$ cat src/rtl/vx_mem_arb_pkg.sv
// rtl/vx_mem_arb_pkg.sv - shared types and widths for the VX memory port arbiter
package vx_mem_arb_pkg;

  // Arbiter FSM: grant in IDLE, present to downstream in SEND, route read data in WAIT_RSP
  typedef enum logic [1:0] {
    IDLE     = 2'd0,
    SEND     = 2'd1,
    WAIT_RSP = 2'd2
  } state_t;

  localparam int BE_W   = 4;
  localparam int DATA_W = 32;
  localparam int ADDR_W = 32;

endpackage

$ cat src/rtl/vx_rr_pick.sv
// rtl/vx_rr_pick.sv - combinational round-robin picker starting at a priority pointer
module vx_rr_pick #(
  parameter int NUM_REQ = 2,
  parameter int IDX_W   = $clog2(NUM_REQ)
) (
  input  logic [NUM_REQ-1:0] req_i,
  input  logic [IDX_W-1:0]   ptr_i,
  output logic               any_o,
  output logic [IDX_W-1:0]   idx_o,
  output logic [NUM_REQ-1:0] grant_o
);

  int pos;

  // Scan from ptr_i upward with wrap; the first asserted request wins
  always_comb begin
    any_o   = 1'b0;
    idx_o   = '0;
    grant_o = '0;
    pos     = 0;
    for (int i = 0; i < NUM_REQ; i++) begin
      pos = int'(ptr_i) + i;
      if (pos >= NUM_REQ) pos = pos - NUM_REQ;
      if (!any_o && req_i[pos]) begin
        any_o        = 1'b1;
        idx_o        = IDX_W'(pos);
        grant_o[pos] = 1'b1;
      end
    end
  end

endmodule

$ cat src/rtl/vx_mem_obi_arbiter.sv
// rtl/vx_mem_obi_arbiter.sv - round-robin sharing of one single-outstanding VX memory port
module vx_mem_obi_arbiter
  import vx_mem_arb_pkg::*;
#(
  parameter int NUM_REQ       = 2,
  parameter int TAG_WIDTH_BIT = 1
) (
  input  logic                               clk_i,
  input  logic                               rst_i,
  input  logic [NUM_REQ-1:0]                 req_valid_i,
  input  logic [NUM_REQ-1:0]                 req_rw_i,
  input  logic [NUM_REQ*BE_W-1:0]            req_byteen_i,
  input  logic [NUM_REQ*ADDR_W-1:0]          req_addr_i,
  input  logic [NUM_REQ*DATA_W-1:0]          req_data_i,
  input  logic [NUM_REQ*TAG_WIDTH_BIT-1:0]   req_tag_i,
  output logic [NUM_REQ-1:0]                 req_ready_o,
  output logic [NUM_REQ-1:0]                 rsp_valid_o,
  output logic [DATA_W-1:0]                  rsp_data_o,
  output logic [TAG_WIDTH_BIT-1:0]           rsp_tag_o,
  input  logic [NUM_REQ-1:0]                 rsp_ready_i,
  output logic                               mem_req_valid_o,
  output logic                               mem_req_rw_o,
  output logic [BE_W-1:0]                    mem_req_byteen_o,
  output logic [ADDR_W-1:0]                  mem_req_addr_o,
  output logic [DATA_W-1:0]                  mem_req_data_o,
  output logic [TAG_WIDTH_BIT-1:0]           mem_req_tag_o,
  input  logic                               mem_req_ready_i,
  input  logic                               mem_rsp_valid_i,
  input  logic [DATA_W-1:0]                  mem_rsp_data_i,
  input  logic [TAG_WIDTH_BIT-1:0]           mem_rsp_tag_i,
  output logic                               mem_rsp_ready_o,
  output logic                               err_o
);

  localparam int IDX_W = $clog2(NUM_REQ);

  state_t                   state_q, state_d;
  logic [IDX_W-1:0]         prio_ptr_q, prio_ptr_d;
  logic [IDX_W-1:0]         owner_q, owner_d;
  logic                     rw_q, rw_d;
  logic [BE_W-1:0]          byteen_q, byteen_d;
  logic [ADDR_W-1:0]        addr_q, addr_d;
  logic [DATA_W-1:0]        data_q, data_d;
  logic [TAG_WIDTH_BIT-1:0] tag_q, tag_d;
  logic                     err_q, err_d;

  logic                     pick_any;
  logic [IDX_W-1:0]         pick_idx;
  logic [NUM_REQ-1:0]       pick_grant;

  vx_rr_pick #(
    .NUM_REQ (NUM_REQ),
    .IDX_W   (IDX_W)
  ) u_pick (
    .req_i   (req_valid_i),
    .ptr_i   (prio_ptr_q),
    .any_o   (pick_any),
    .idx_o   (pick_idx),
    .grant_o (pick_grant)
  );

  // The downstream sees only the latched request; read data is shared and qualified by rsp_valid_o
  assign mem_req_rw_o     = rw_q;
  assign mem_req_byteen_o = byteen_q;
  assign mem_req_addr_o   = addr_q;
  assign mem_req_data_o   = data_q;
  assign mem_req_tag_o    = tag_q;
  assign rsp_data_o       = mem_rsp_data_i;
  assign rsp_tag_o        = mem_rsp_tag_i;
  assign err_o            = err_q;

  // Next-state, capture and handshake outputs for the grant/send/response sequence
  always_comb begin
    state_d         = state_q;
    prio_ptr_d      = prio_ptr_q;
    owner_d         = owner_q;
    rw_d            = rw_q;
    byteen_d        = byteen_q;
    addr_d          = addr_q;
    data_d          = data_q;
    tag_d           = tag_q;
    err_d           = err_q;
    req_ready_o     = '0;
    rsp_valid_o     = '0;
    mem_req_valid_o = 1'b0;
    mem_rsp_ready_o = 1'b0;

    case (state_q)
      IDLE: begin
        if (pick_any) begin
          req_ready_o = pick_grant;
          owner_d     = pick_idx;
          rw_d        = req_rw_i[pick_idx];
          byteen_d    = req_byteen_i[int'(pick_idx)*BE_W +: BE_W];
          addr_d      = req_addr_i[int'(pick_idx)*ADDR_W +: ADDR_W];
          data_d      = req_data_i[int'(pick_idx)*DATA_W +: DATA_W];
          tag_d       = req_tag_i[int'(pick_idx)*TAG_WIDTH_BIT +: TAG_WIDTH_BIT];
          prio_ptr_d  = (pick_idx == IDX_W'(NUM_REQ - 1)) ? '0 : pick_idx + 1'b1;
          state_d     = SEND;
        end
      end
      SEND: begin
        mem_req_valid_o = 1'b1;
        if (mem_req_ready_i) begin
          state_d = rw_q ? IDLE : WAIT_RSP;
        end
      end
      WAIT_RSP: begin
        rsp_valid_o[owner_q] = mem_rsp_valid_i;
        mem_rsp_ready_o      = rsp_ready_i[owner_q];
        if (mem_rsp_valid_i && rsp_ready_i[owner_q]) begin
          state_d = IDLE;
        end
      end
      default: begin
        state_d = IDLE;
      end
    endcase

    // A response with nothing outstanding is dropped and flagged until reset
    if (mem_rsp_valid_i && (state_q != WAIT_RSP)) begin
      err_d = 1'b1;
    end
  end

  // State and capture registers with synchronous reset
  always_ff @(posedge clk_i) begin
    if (rst_i) begin
      state_q    <= IDLE;
      prio_ptr_q <= '0;
      owner_q    <= '0;
      rw_q       <= 1'b0;
      byteen_q   <= '0;
      addr_q     <= '0;
      data_q     <= '0;
      tag_q      <= '0;
      err_q      <= 1'b0;
    end else begin
      state_q    <= state_d;
      prio_ptr_q <= prio_ptr_d;
      owner_q    <= owner_d;
      rw_q       <= rw_d;
      byteen_q   <= byteen_d;
      addr_q     <= addr_d;
      data_q     <= data_d;
      tag_q      <= tag_d;
      err_q      <= err_d;
    end
  end

endmodule

$ cat config.mk
export PLATFORM = asap7
export DESIGN_NAME = vx_mem_obi_arbiter
export DESIGN_NICKNAME = d
export VERILOG_FILES = /design/src/rtl/vx_mem_arb_pkg.sv /design/src/rtl/vx_rr_pick.sv /design/src/rtl/vx_mem_obi_arbiter.sv
export SDC_FILE = /design/constraint.sdc
export NUM_CORES = 1
export LEC_CHECK = 0
export BUFFER_PORTS_ARGS = -buffer_cell BUFx2_ASAP7_75t_R
export CAP_MARGIN = 20
export CORE_ASPECT_RATIO = 1.2
export CORE_MARGIN = 2.5
export CORE_UTILIZATION = 44
export CORNER = WC
export DETAILED_ROUTE_END_ITERATION = 16
export PLACE_DENSITY = 0.82
export SYNTH_ARGS = -nofsm -noshare
export SYNTH_HDL_FRONTEND = slang
export SYNTH_SLANG_ARGS = --single-unit
$ cat constraint.sdc
# times in ps, capacitances in fF
create_clock -name clk_i -period 446 [get_ports clk_i]
set_input_delay 44.6 -clock clk_i [delete_from_list [all_inputs] [get_ports clk_i]]
set_output_delay 44.6 -clock clk_i [all_outputs]
set_load 1 [all_outputs]
-- Word-level counts from Yosys, hierarchy flattened
Cells that the tools add are included.
- logic and storage cells: 79
- bits of input ports: 181
- output and inout bits: 110
- register bits: 75
- magnitude comparators: 9
- bitwise logic cells: 2
- $add $sub $neg: 4
- reductions and logical operators: 10
- shift-type cells: 4
- muxes and demuxes: 35
- eq/ne operators: 6
- operators by type and width (kind ; number):
    $shiftx 64x7->32 ; 2
    $ge 32x1->1 const B ; 2
    $lt 32x3->1 const B ; 2
    $mux 32 ; 2
    $ge 32x3->1 const B ; 1
    $sub 32x3->32 const B ; 1
    $mux 1 ; 20
    $mux 2 ; 9
    $ne 2x2->1 const B ; 4
    $shiftx 8x4->4 ; 1
    $logic_and 1x1->1 ; 6
    $pmux 2 s3 ; 1
    $lt 1x2->1 const B ; 2
    $demux 1 s1 ; 3
    $reduce_and 3->1 ; 1
    $sub 1x2->3 const B ; 1
    $add 1x1->2 const B ; 1
    $and 2x2->2 ; 1
    $eq 2x1->1 const B ; 1
    $eq 2x2->1 const B ; 1
    $ge 1x2->1 const B ; 1
    $logic_not 2->1 ; 1
    $or 2x2->2 ; 1
    $reduce_and 2->1 ; 1
    other kinds (4) ; 4

-- Longest topological paths before layout
Gate-level depths: netlist (run 1).
- depth in word-level cells: 11
- depth in mapped cells: 7
- mapped depth without buffers: 4

-- Modules after synthesis
A second synthesis (run 1) with hierarchy kept.
- cell total of the unflattened synthesis: 535
- area, all modules: 64.225 µm²
- by module, submodules not included (module ; area each (µm²) ; times used ; cells an instance ; seq. area each (µm²)):
    vx_mem_obi_arbiter ; 63.758 ; 1 ; 530 ; 21.870
    vx_rr_pick ; 0.467 ; 1 ; 5 ; 0.000

-- Least setup slack after synthesis (run 1)
Ideal clock, no wire load.
- kind: reg2reg
- from: reg state_q[0]
- to: reg addr_q[0] (netlist: mem_req_addr_o[0])
- arrival time: 362.1 ps
- required time: 437.5 ps
- path buffers: 3
- setup time: 8.5 ps
- period minus slack after synthesis: 370.6 ps
- stages on the path, launching flop included: 8
- path slack: 75.4 ps
- cells stage by stage: DFFHQNx1 -> BUFx6f -> AND2x4 -> OA211x2 -> BUFx12f -> BUFx12f -> AO222x2 -> AND2x4
- cells in the longest elaborated chain, start to end: 2
- RTL lines (element ; RTL line ; source):
    from (decl) ; vx_mem_obi_arbiter.sv:37 ; state_t state_q, state_d;
    from (signal assigned) ; vx_mem_obi_arbiter.sv:139 ; state_q <= state_d;
    $logic_not 2->1 ; vx_mem_obi_arbiter.sv:88 ; case (state_q)
    $reduce_and 2->1 (no source line) ; n/a ;
    to (signal assigned) ; vx_mem_obi_arbiter.sv:144 ; addr_q <= addr_d;
    to (decl) ; vx_mem_obi_arbiter.sv:42 ; logic [ADDR_W-1:0] addr_q, addr_d;
No other way between the ends.
A chain may end at the register's enable or synchronous reset.

-- Worst setup path in the final report (run 1)
- from: reg prio_ptr_q
- to: out req_ready_o[1]
- cells in the longest elaborated chain, start to end: 11
- elaborated cells between the ends (all ways): 32
- classes of those cells: add/sub: 3; order compare: 6; mux: 18; bitwise: 1; reduce/logical: 4
- RTL lines (element ; RTL line ; source):
    from (decl) ; vx_mem_obi_arbiter.sv:38 ; logic [IDX_W-1:0] prio_ptr_q, prio_ptr_d;
    from (signal assigned) ; vx_mem_obi_arbiter.sv:140 ; prio_ptr_q <= prio_ptr_d;
    $add 1x1->2 (tied with other cells) ; vx_rr_pick.sv:22 ; pos = int'(ptr_i) + i;
    $sub 32x3->32 (tied with other cells) ; vx_rr_pick.sv:23 ; if (pos >= NUM_REQ) pos = pos - NUM_REQ;
    $mux 32 (tied with other cells) ; vx_rr_pick.sv:23 ;
    $ge 32x1->1 (implied by the code) (tied with other cells) ; vx_rr_pick.sv:27 ; grant_o[pos] = 1'b1;
    $logic_and 1x1->1 (implied by the code) (tied with other cells) ; vx_rr_pick.sv:27 ;
    $mux 1 (implied by the code) (tied with other cells) ; vx_rr_pick.sv:27 ;
    $demux 1 s1 (tied with other cells) ; vx_rr_pick.sv:27 ;
    $or 2x2->2 (no source line) / $logic_and 1x1->1 (equally long branches) ; n/a ;
    $mux 2 / $mux 1 (equally long branches) ; vx_rr_pick.sv:24 ; if (!any_o && req_i[pos]) begin
    $mux 2 * ; vx_mem_obi_arbiter.sv:90 ; if (pick_any) begin
    $mux 2 * ; vx_mem_obi_arbiter.sv:88 ;
    to (decl) ; vx_mem_obi_arbiter.sv:16 ; output logic [NUM_REQ-1:0] req_ready_o,
Every way passes the cells marked *; elsewhere a longest branch is shown, timed or not. The select of a mux whose other input is x is not followed.

==> results of run 1 <==
## stage by stage
| step | power (W) | hold slack, ps | util [%] | worst slack [ps] |
|---|---|---|---|---|
| 2_1_floorplan | 0.000319 | 37.6 | - | 75.4 |
| 3_5_place_dp | 0.000352 | 75.6 | 56.3 | 49.6 |
| 4_1_cts | 0.000497 | 7.48 | 58.6 | 5.36 |
| 3_3_place_gp | 0.000350 | 75.0 | 56.3 | 57.1 |
| 5_1_grt | 0.000509 | 6.20 | 58.7 | 2.16 |
| 6_report | 0.000494 | 11.7 | 58.7 | 21.6 |
## worst register-to-register path, stage by stage, from the launching register on
cell                  delay (ps)
DFFHQNx1_ASAP7_75t_R          90
AND2x4_ASAP7_75t_R            42
OA211x2_ASAP7_75t_R           61
BUFx3_ASAP7_75t_R             59
AO222x2_ASAP7_75t_R           98
AND2x4_ASAP7_75t_R            31
## final cells by class
| class | count | share of cell area (%) |
|---|---|---|
| Clock buffer | 14 | 3.43 |
| Inverter | 78 | 4.71 |
| Timing Repair Buffer | 235 | 24.1 |
| Sequential cell | 75 | 29.9 |
| Clock inverter | 2 | 0.239 |
| Multi-Input combinational cell | 184 | 34.0 |
| Tap cell | 90 | 3.59 |
## repair_timing
item	4_1_cts	5_1_grt
setup buffers	1	0
resized for setup	2	3
cloned	0	0
endpoints found under the setup margin	2	2
hold endpoints to repair	2	0
hold buffers	2	0
## per-layer routing
layer / routed length [um] / vias up
M5: 203 / 24
M4: 344 / 165
M6: 4 / 0
M2: 484 / 2232
M7: 0 / -
M3: 646 / 364
M1: - / 1713
## registers in the layout (all words and copies together), names as in the netlist
signal / flops
mem_req_tag_o: 1
mem_req_byteen_o: 4
prio_ptr_q: 1
mem_req_rw_o: 1
err_o: 1
mem_req_data_o: 32
mem_req_addr_o: 32
state_q: 2
owner_q: 1
## logic make-up after synthesis
logic type	synth area share, %
flip-flops	39.0
buffers and inverters	16.7
AO/OA/AOI/OAI	26.3
AND/OR/NAND/NOR	18.1
## cell usage in the layout (no fill, tap or decap), types with 3 or more instances in the layout
| cell | synthesis | final |
|---|---|---|
| BUFx4_ASAP7_75t_R | 0 | 9 |
| AO222x2_ASAP7_75t_R | 51 | 51 |
| BUFx6f_ASAP7_75t_R | 2 | 5 |
| AO21x1_ASAP7_75t_R | 3 | 3 |
| BUFx24_ASAP7_75t_R | 0 | 3 |
| OA21x2_ASAP7_75t_R | 22 | 22 |
| AO22x1_ASAP7_75t_R | 19 | 19 |
| AND2x4_ASAP7_75t_R | 49 | 49 |
| DFFHQNx1_ASAP7_75t_R | 75 | 75 |
| AND3x1_ASAP7_75t_R | 4 | 4 |
| BUFx2_ASAP7_75t_R | 55 | 229 |
| AND2x2_ASAP7_75t_R | 25 | 25 |
| INVx1_ASAP7_75t_R | 78 | 77 |
## report_power, final
part	total, W	switching [W]	internal (W)
clock	0.000148	0.0000563	0.0000920
combinational	0.000156	0.0000651	0.0000898
sequential	0.000190	0.00000567	0.000185
total	0.000494	0.000127	0.000366
## worst min-delay path by stage
stage                         endpoint  slack, ps
4_1_cts        state_q[1]$_SDFFE_PP0P_          7
3_3_place_gp      owner_q$_SDFFE_PP0P_         75
5_1_grt        state_q[1]$_SDFFE_PP0P_          6
2_1_floorplan     owner_q$_SDFFE_PP0P_         38
3_5_place_dp      owner_q$_SDFFE_PP0P_         76
6_report       state_q[1]$_SDFFE_PP0P_         12
## cell usage after synthesis
library cell / count
AO21x1_ASAP7_75t_R: 3
OA21x2_ASAP7_75t_R: 22
AND2x2_ASAP7_75t_R: 25
OA211x2_ASAP7_75t_R: 2
AOI211x1_ASAP7_75t_R: 2
AO222x2_ASAP7_75t_R: 51
BUFx2_ASAP7_75t_R: 55
AND2x4_ASAP7_75t_R: 49
AND3x1_ASAP7_75t_R: 4
INVx1_ASAP7_75t_R: 78
BUFx3_ASAP7_75t_R: 1
AND4x1_ASAP7_75t_R: 2
DFFHQNx1_ASAP7_75t_R: 75
NOR2x1_ASAP7_75t_R: 1
BUFx12f_ASAP7_75t_R: 6
AO22x1_ASAP7_75t_R: 19
NAND2x1_ASAP7_75t_R: 2
BUFx6f_ASAP7_75t_R: 2
OAI21x1_ASAP7_75t_R: 2
==> summary.md, run 1 <==
The flow ran to the end, and the final reports show no timing, DRC or antenna violations. The minimum period implied by the final worst setup slack was 424 ps. The worst setup path is captured at an output pin. Of the post-synthesis cell area, the dominant cell type holds 39.0%.

The share of the clock period used by the worst path after layout is 95.2%, and the tightest slew margin relative to the limit is 51.0%. The DRC marker count from the first detailed-route iteration is 110, and the critical-path maximum fanout is 71. The number of warnings printed during yosys synthesis was 1; the site row count was 45. Clock-pin slew was measured on the worst setup and hold paths at 36 ps. The repair_antennas step left the layout with diodes totalling 0. Setup repair after global routing left no endpoint under its margin. The most utilized layer in the global route result was M3. Chip height: 17.4 um. At the end of routability-driven placement, the weighted congestion stood at 0.550.

Dividing the detail-routed wire length by the instance count gives 2.48 um. Summing the sequential cell areas from Yosys gives 39.0% of the chip area. The run gives 982 nW as the cell leakage power. The netlist uses 19 different library cells. The number of clock buffers added by TritonCTS is 9. The final number of max-transition violations was 0.

Following the worst setup path forward leads to its endpoint at req_ready_o[1]. For the worst setup path, the data required time is 401 ps. The clock passes through at most 2 buffers. TritonCTS built the clock tree. Post-detailed-route via-to-cell ratio: 6.63. Broken down by cell family, the worst path's largest delay share belongs to buffers and inverters. Setup violations remaining at the end of the flow were counted as 0.

The tools report the total count of hold-check failures in the final report as 0. The logs give 659 for the number of placed instances, taps included and 678 for the count of placed standard cells in the final layout, fillers left out. Counting cells, the worst reg-to-reg path comes to 5. Detailed placement ended at an HPWL of 1370 um. After detailed routing, the number of remaining DRC violations is 0.

Largest area contributor in the synthesized netlist: DFFHQNx1_ASAP7_75t_R. The critical path goes through NAND2x1 -> AND3x1 -> BUFx8 -> BUFx2. In this run the remaining antenna-violating nets after routing total 0.

The reg-to-reg startpoint was state_q[1]$_SDFFE_PP0P_. Power spread over the standard cell area amounts to 6760 nW/um^2. The cell count after synthesis is 401. The M3 track demand over resource in global routing came out at 12.3%. The total number of vias was 4498; the number of max-cap violations was 0. In this run the number of H-tree levels came out at 3. Slowest stage cell on the critical path: DFFHQNx1_ASAP7_75t_R. In the global route stage, M2 resource usage came out at 11.8%. Together, buffers and inverters on the worst path number 2. The initial utilization of the core area, before any placement, comes to 45.0%.

CTS saw 75 sinks. The growth of design area from synthesis to finish came out at 30.3%. Counting flops and latches in the post-synthesis netlist gives 75.

Counting the fill cells in the layout gives 610. Entering global routing, the biggest net connects 72 pins. On the final layout, the worst clock skew is 7.46 ps.

The peak ir drop on the vdd network was 3.53 mV; the core outline area was 125 um^2. The run gives 266 um^2 as the die area. The routed design has 1680 um of wire. At the worst endpoint, the arrival time is 380 ps. Reg-to-reg endpoint: mem_req_addr_o[6]$_SDFFE_PP0P_. Port buffering added 224 buffers.

Along the worst hold path, the cell count comes to 3. In the post-synthesis netlist, the biggest area contributors are DFFHQNx1_ASAP7_75t_R (39%), AO222x2_ASAP7_75t_R (16%), AND2x4_ASAP7_75t_R (13%). The post-route cell area was 73.1 um^2. Global routing finished with a remaining overflow of 0.

The cell sitting at the root of the clock tree is a BUFx4_ASAP7_75t_R. The floorplan step set the die width to 15.3 um. The mean instance size in the synthesized netlist is 0.140 um^2. The critical path runs through a total of 4 cells. The worst setup path is launched from a flip-flop. The run gives 56.1 um^2 as the mapped cell area. At the pin with the least slew margin, the transition time is 157 ps. For the footprint of the flip-flops and latches, the log shows 21.9 um^2. The worst-skew pair later-pin latency is 92 ps, and the ratio of cells with drive above 1 in the final layout is 68.2%. Pin placement for this block handled 291 I/O pins. In the global route stage, M4 resource usage came out at 7.62%. Summing all multi-input logic gate instances after layout gives 24.9 um^2. The pre-antenna-repair detailed-routing pass consisted of 3 iterations. The synthesized net count is 582. Global routing used 7.39% of the available tracks across all layers. In this run the worst hold path is classified as in2reg. The worst register-to-register path has a setup slack of 64 ps. The via count of the first global-routing pass is 4522, and the biggest cell delay along the critical path is 99 ps.

After routing, the total negative slack on setup checks comes to 0 ps. The most critical setup path has its startpoint at prio_ptr_q$_SDFFE_PP0P_. The startpoint identified for the worst hold timing path is mem_rsp_valid_i.

Once placement finished, the instance area stood at 70.1 um^2. At the end of the flow, the number of nets in the layout was 764. The run gives 2440 um as the wire length of the first global-routing pass. Category of the most critical setup path: reg2out.

The achievable frequency is 2360 MHz.
(Power assumes the default switching activity.)
==> run 2: changes to the inputs <==
- CAP_MARGIN: 20 -> 30
- CORE_UTILIZATION: 44 -> 46
- GPL_TIMING_DRIVEN: default -> 1
- SYNTH_HIERARCHICAL: default -> 1
- SYNTH_MINIMUM_KEEP_SIZE: default -> 0
==> summary.md, run 2 <==
The flow ran to the end, and the final reports show no timing, DRC or antenna violations. Counting every sink on the clock net gives 75. The run gives 716 as the synthesized net count. After synthesis, the largest family of logic cells by area is compound AO/OA/AOI/OAI gates. For the sequential share of the synthesized area, the log shows 34.1%. The run gives 47 as the site row count.

Number of max-cap violations: 0. The clock passes through at most 2 buffers. Input and output buffers added on the ports amount to 224. The run gives 7.41% as the total global-route track usage. Global routing finished with a remaining overflow of 0.

Summing internal, switching and leakage power gives 0.000468 W. The count of antenna diodes in the layout was 0; the DRC marker count from the first detailed-route iteration was 133. The count of nets left with antenna violations once routing finished came out at 0. The prevailing post-synth register cell was DFFHQNx1_ASAP7_75t_R. The tools report the starting density of the core as 47.1%. After detailed routing, the average wire length per cell comes to 2.21 um. The worst setup slack after placement was 56.5 ps.

Most frequent cell after synthesis: INVx1_ASAP7_75t_R. The total placed instance area was 78.2 um^2; the post-DP HPWL was 1510 um. Xor and xnor area share after synthesis: 0%. The signal on the critical path passes through AND3x4 -> BUFx6f -> AND2x2 -> BUFx2.

Number of top-level pins: 291. Data arrives at the worst endpoint at 379 ps. In this run the cell area of the synthesized design comes to 64.2 um^2.

The layer flagged by global routing as most heavily used is M2. After routing the design area is 80.4 um^2. The tools report the final count of negative-setup-slack endpoints as 0. The run gives 0 as the total count of hold-check failures in the final report.

In this run, distinct cell masters in the synthesized netlist total 21. The tools report the buffer type at the clock tree root as BUFx4_ASAP7_75t_R. The transition time of the tightest slew-check pin works out to 202 ps. During synthesis, Yosys emitted a total of 33 warnings. Setup repair after global routing left no endpoint under its margin.

The final critical path takes up 95.0% of the cycle. After the last flow step, the layout net total stands at 890. By area the synthesized netlist is led by DFFHQNx1_ASAP7_75t_R (34%), AOI211x1_ASAP7_75t_R (20%), OA211x2_ASAP7_75t_R (13%). The register clock-pin slew on the reported worst setup and hold paths was 38 ps; the worst-skew pair later-pin latency was 91 ps. Global routing consumed, on the M3 layer, 12.2% of the routing resources. The power per standard cell area is 5820 nW/um^2. The slowest stage cell on the critical path is DFFHQNx1_ASAP7_75t_R.

The run gives 1790 um as the routed wire length. Counting instances in the post-synthesis netlist gives the leading cell types as INVx1_ASAP7_75t_R (146), DFFHQNx1_ASAP7_75t_R (75), AOI211x1_ASAP7_75t_R (72), NAND2x1_ASAP7_75t_R (72), OA211x2_ASAP7_75t_R (71). The chip height came out at 17.9 um.

For the wire length of the first global-routing pass, the log shows 2650 um. Of all cell types, the one taking the most synthesized area is DFFHQNx1_ASAP7_75t_R. The routed layout has 5039 vias. The clock skew after layout is 7.78 ps. The number of clock buffers added by TritonCTS is 9.

The core region is 136 um^2. The commonest non-fill, non-tap cell in the layout is BUFx2_ASAP7_75t_R. The via count of the first global-routing pass was 5044. The logs give 4 for the number of detailed-routing iterations run before antenna repair and 0 for the residual DRC count.

Across all setup checks in the final design, the least slack found is 22.4 ps. After synthesis the netlist holds a flip-flop and latch count of 75. The worst setup path is captured at an output pin. The biggest cell delay along the critical path works out to 94 ps. Across all hold checks on the routed design, the worst slack comes to 5.92 ps. Of the total synthesized cell area, the portion taken by AND, OR, NAND and NOR gates is 12.1%.

The tools report the final number of max-transition violations as 0. In the final timing run, aggregate negative setup slack is 0 ps. The run gives 12.3% as the routing usage on M2. In the routed layout, each cell is associated on average with a via count of 6.24. The setup path with the least slack is of type reg2out. Counting flops with an async set or reset pin after synthesis yields a share of 0%.

Headroom to the max-slew limit came out at 36.8%. TritonCTS built the clock tree. The min-delay analysis places its worst path in the category in2reg.

In this run the biggest area consumer among cell types represents 34.1% of the synthesized area. The mean instance size in the synthesized netlist was 0.120 um^2; the ratio of cells with drive above 1 in the final layout was 47.4%. In the layout the commonest cells are BUFx2_ASAP7_75t_R (227), INVx1_ASAP7_75t_R (146), DFFHQNx1_ASAP7_75t_R (75).

For the achievable frequency, the log shows 2360 MHz. The congestion estimate from routability-driven global placement came to 0.556. IR analysis of the VDD net gives a maximum drop of 2.97 mV. The die span in x was 15.8 um; the adder-cell share of the synthesized area was 0%. In this run the number of H-tree levels came out at 3.

Entering global routing, the biggest net connects 45 pins. Counting every instance in the synthesized netlist gives 535. Global routing usage on M4: 7.29%. The worst endpoint required time is 401 ps, and the growth of design area from synthesis to finish is 25.2%. The minimum period implied by the final worst setup slack is 424 ps. For the cell leakage power, the log shows 856 nW. Post-synthesis compound-gate area fraction: 33.6%. The die covers 283 um^2.

The worst setup path is launched from a flip-flop. The critical-path maximum fanout is 35.
-- run 2: worst paths after layout --
path	start	to	slack, ps	cells after the start
setup / recovery	state_q[1]$_SDFFE_PP0P_	req_ready_o[1]	22	4
hold / removal	mem_rsp_valid_i	state_q[1]$_SDFFE_PP0P_	6	3
setup reg to reg	prio_ptr_q$_SDFFE_PP0P_	mem_req_byteen_o[3]$_SDFFE_PP0P_	50	6
hold reg to reg	mem_req_data_o[8]$_SDFFE_PP0P_	mem_req_data_o[8]$_SDFFE_PP0P_	84	1
-- run 2: cell type report --
type | count | area, um^2
clock buffers | 13 | 1.88
clock inverters | 2 | 0.146
fillers | 690 | 55.9
inverters | 147 | 6.44
multi-input cells | 238 | 29.4
flip-flops and latches | 75 | 21.9
well taps | 94 | 2.74
repair buffers | 238 | 18.0
-- run 2: critical path: cells and delay by family, from the launching register on --
family	cells	cell delay, ps
buf+inv	2	79
flops	1	94
simple gates	2	107
-- run 2: layer usage --
layer | share of wire [%] | wire length (um)
M7 | 0 | 0
M2 | 29 | 521
M6 | 0.17 | 3
M4 | 20 | 352
M5 | 12 | 218
M3 | 39 | 691
-- run 2: cells by family (layout without fill, tap and decap cells) --
| kind of cell | count (synthesis) | after routing |
|---|---|---|
| AND/OR/NAND/NOR | 88 | 88 |
| flip-flops | 75 | 75 |
| AO/OA/AOI/OAI | 150 | 150 |
| buffers and inverters | 222 | 400 |
-- run 2: per-stage QoR --
step | utilization [%] | instances
final | 59.0 | 807
after CTS | 59.0 | 807
after global placement | 57.4 | 791
after global routing | 59.0 | 807
after detailed placement | 57.4 | 791
after floorplan | - | 535
-- run 2: timing repair --
action | in CTS | in global routing
endpoints found under the setup margin | 2 | 0
hold buffers | 0 | 0
gates resized for setup | 1 | 0
setup buffers | 1 | 0
-- run 2: power breakdown --
part           switching, W  internal, W  total [W]
Combinational     0.0000718    0.0000752   0.000148
Clock             0.0000529    0.0000653   0.000118
Sequential        0.0000136     0.000188   0.000202
Total              0.000138     0.000329   0.000468
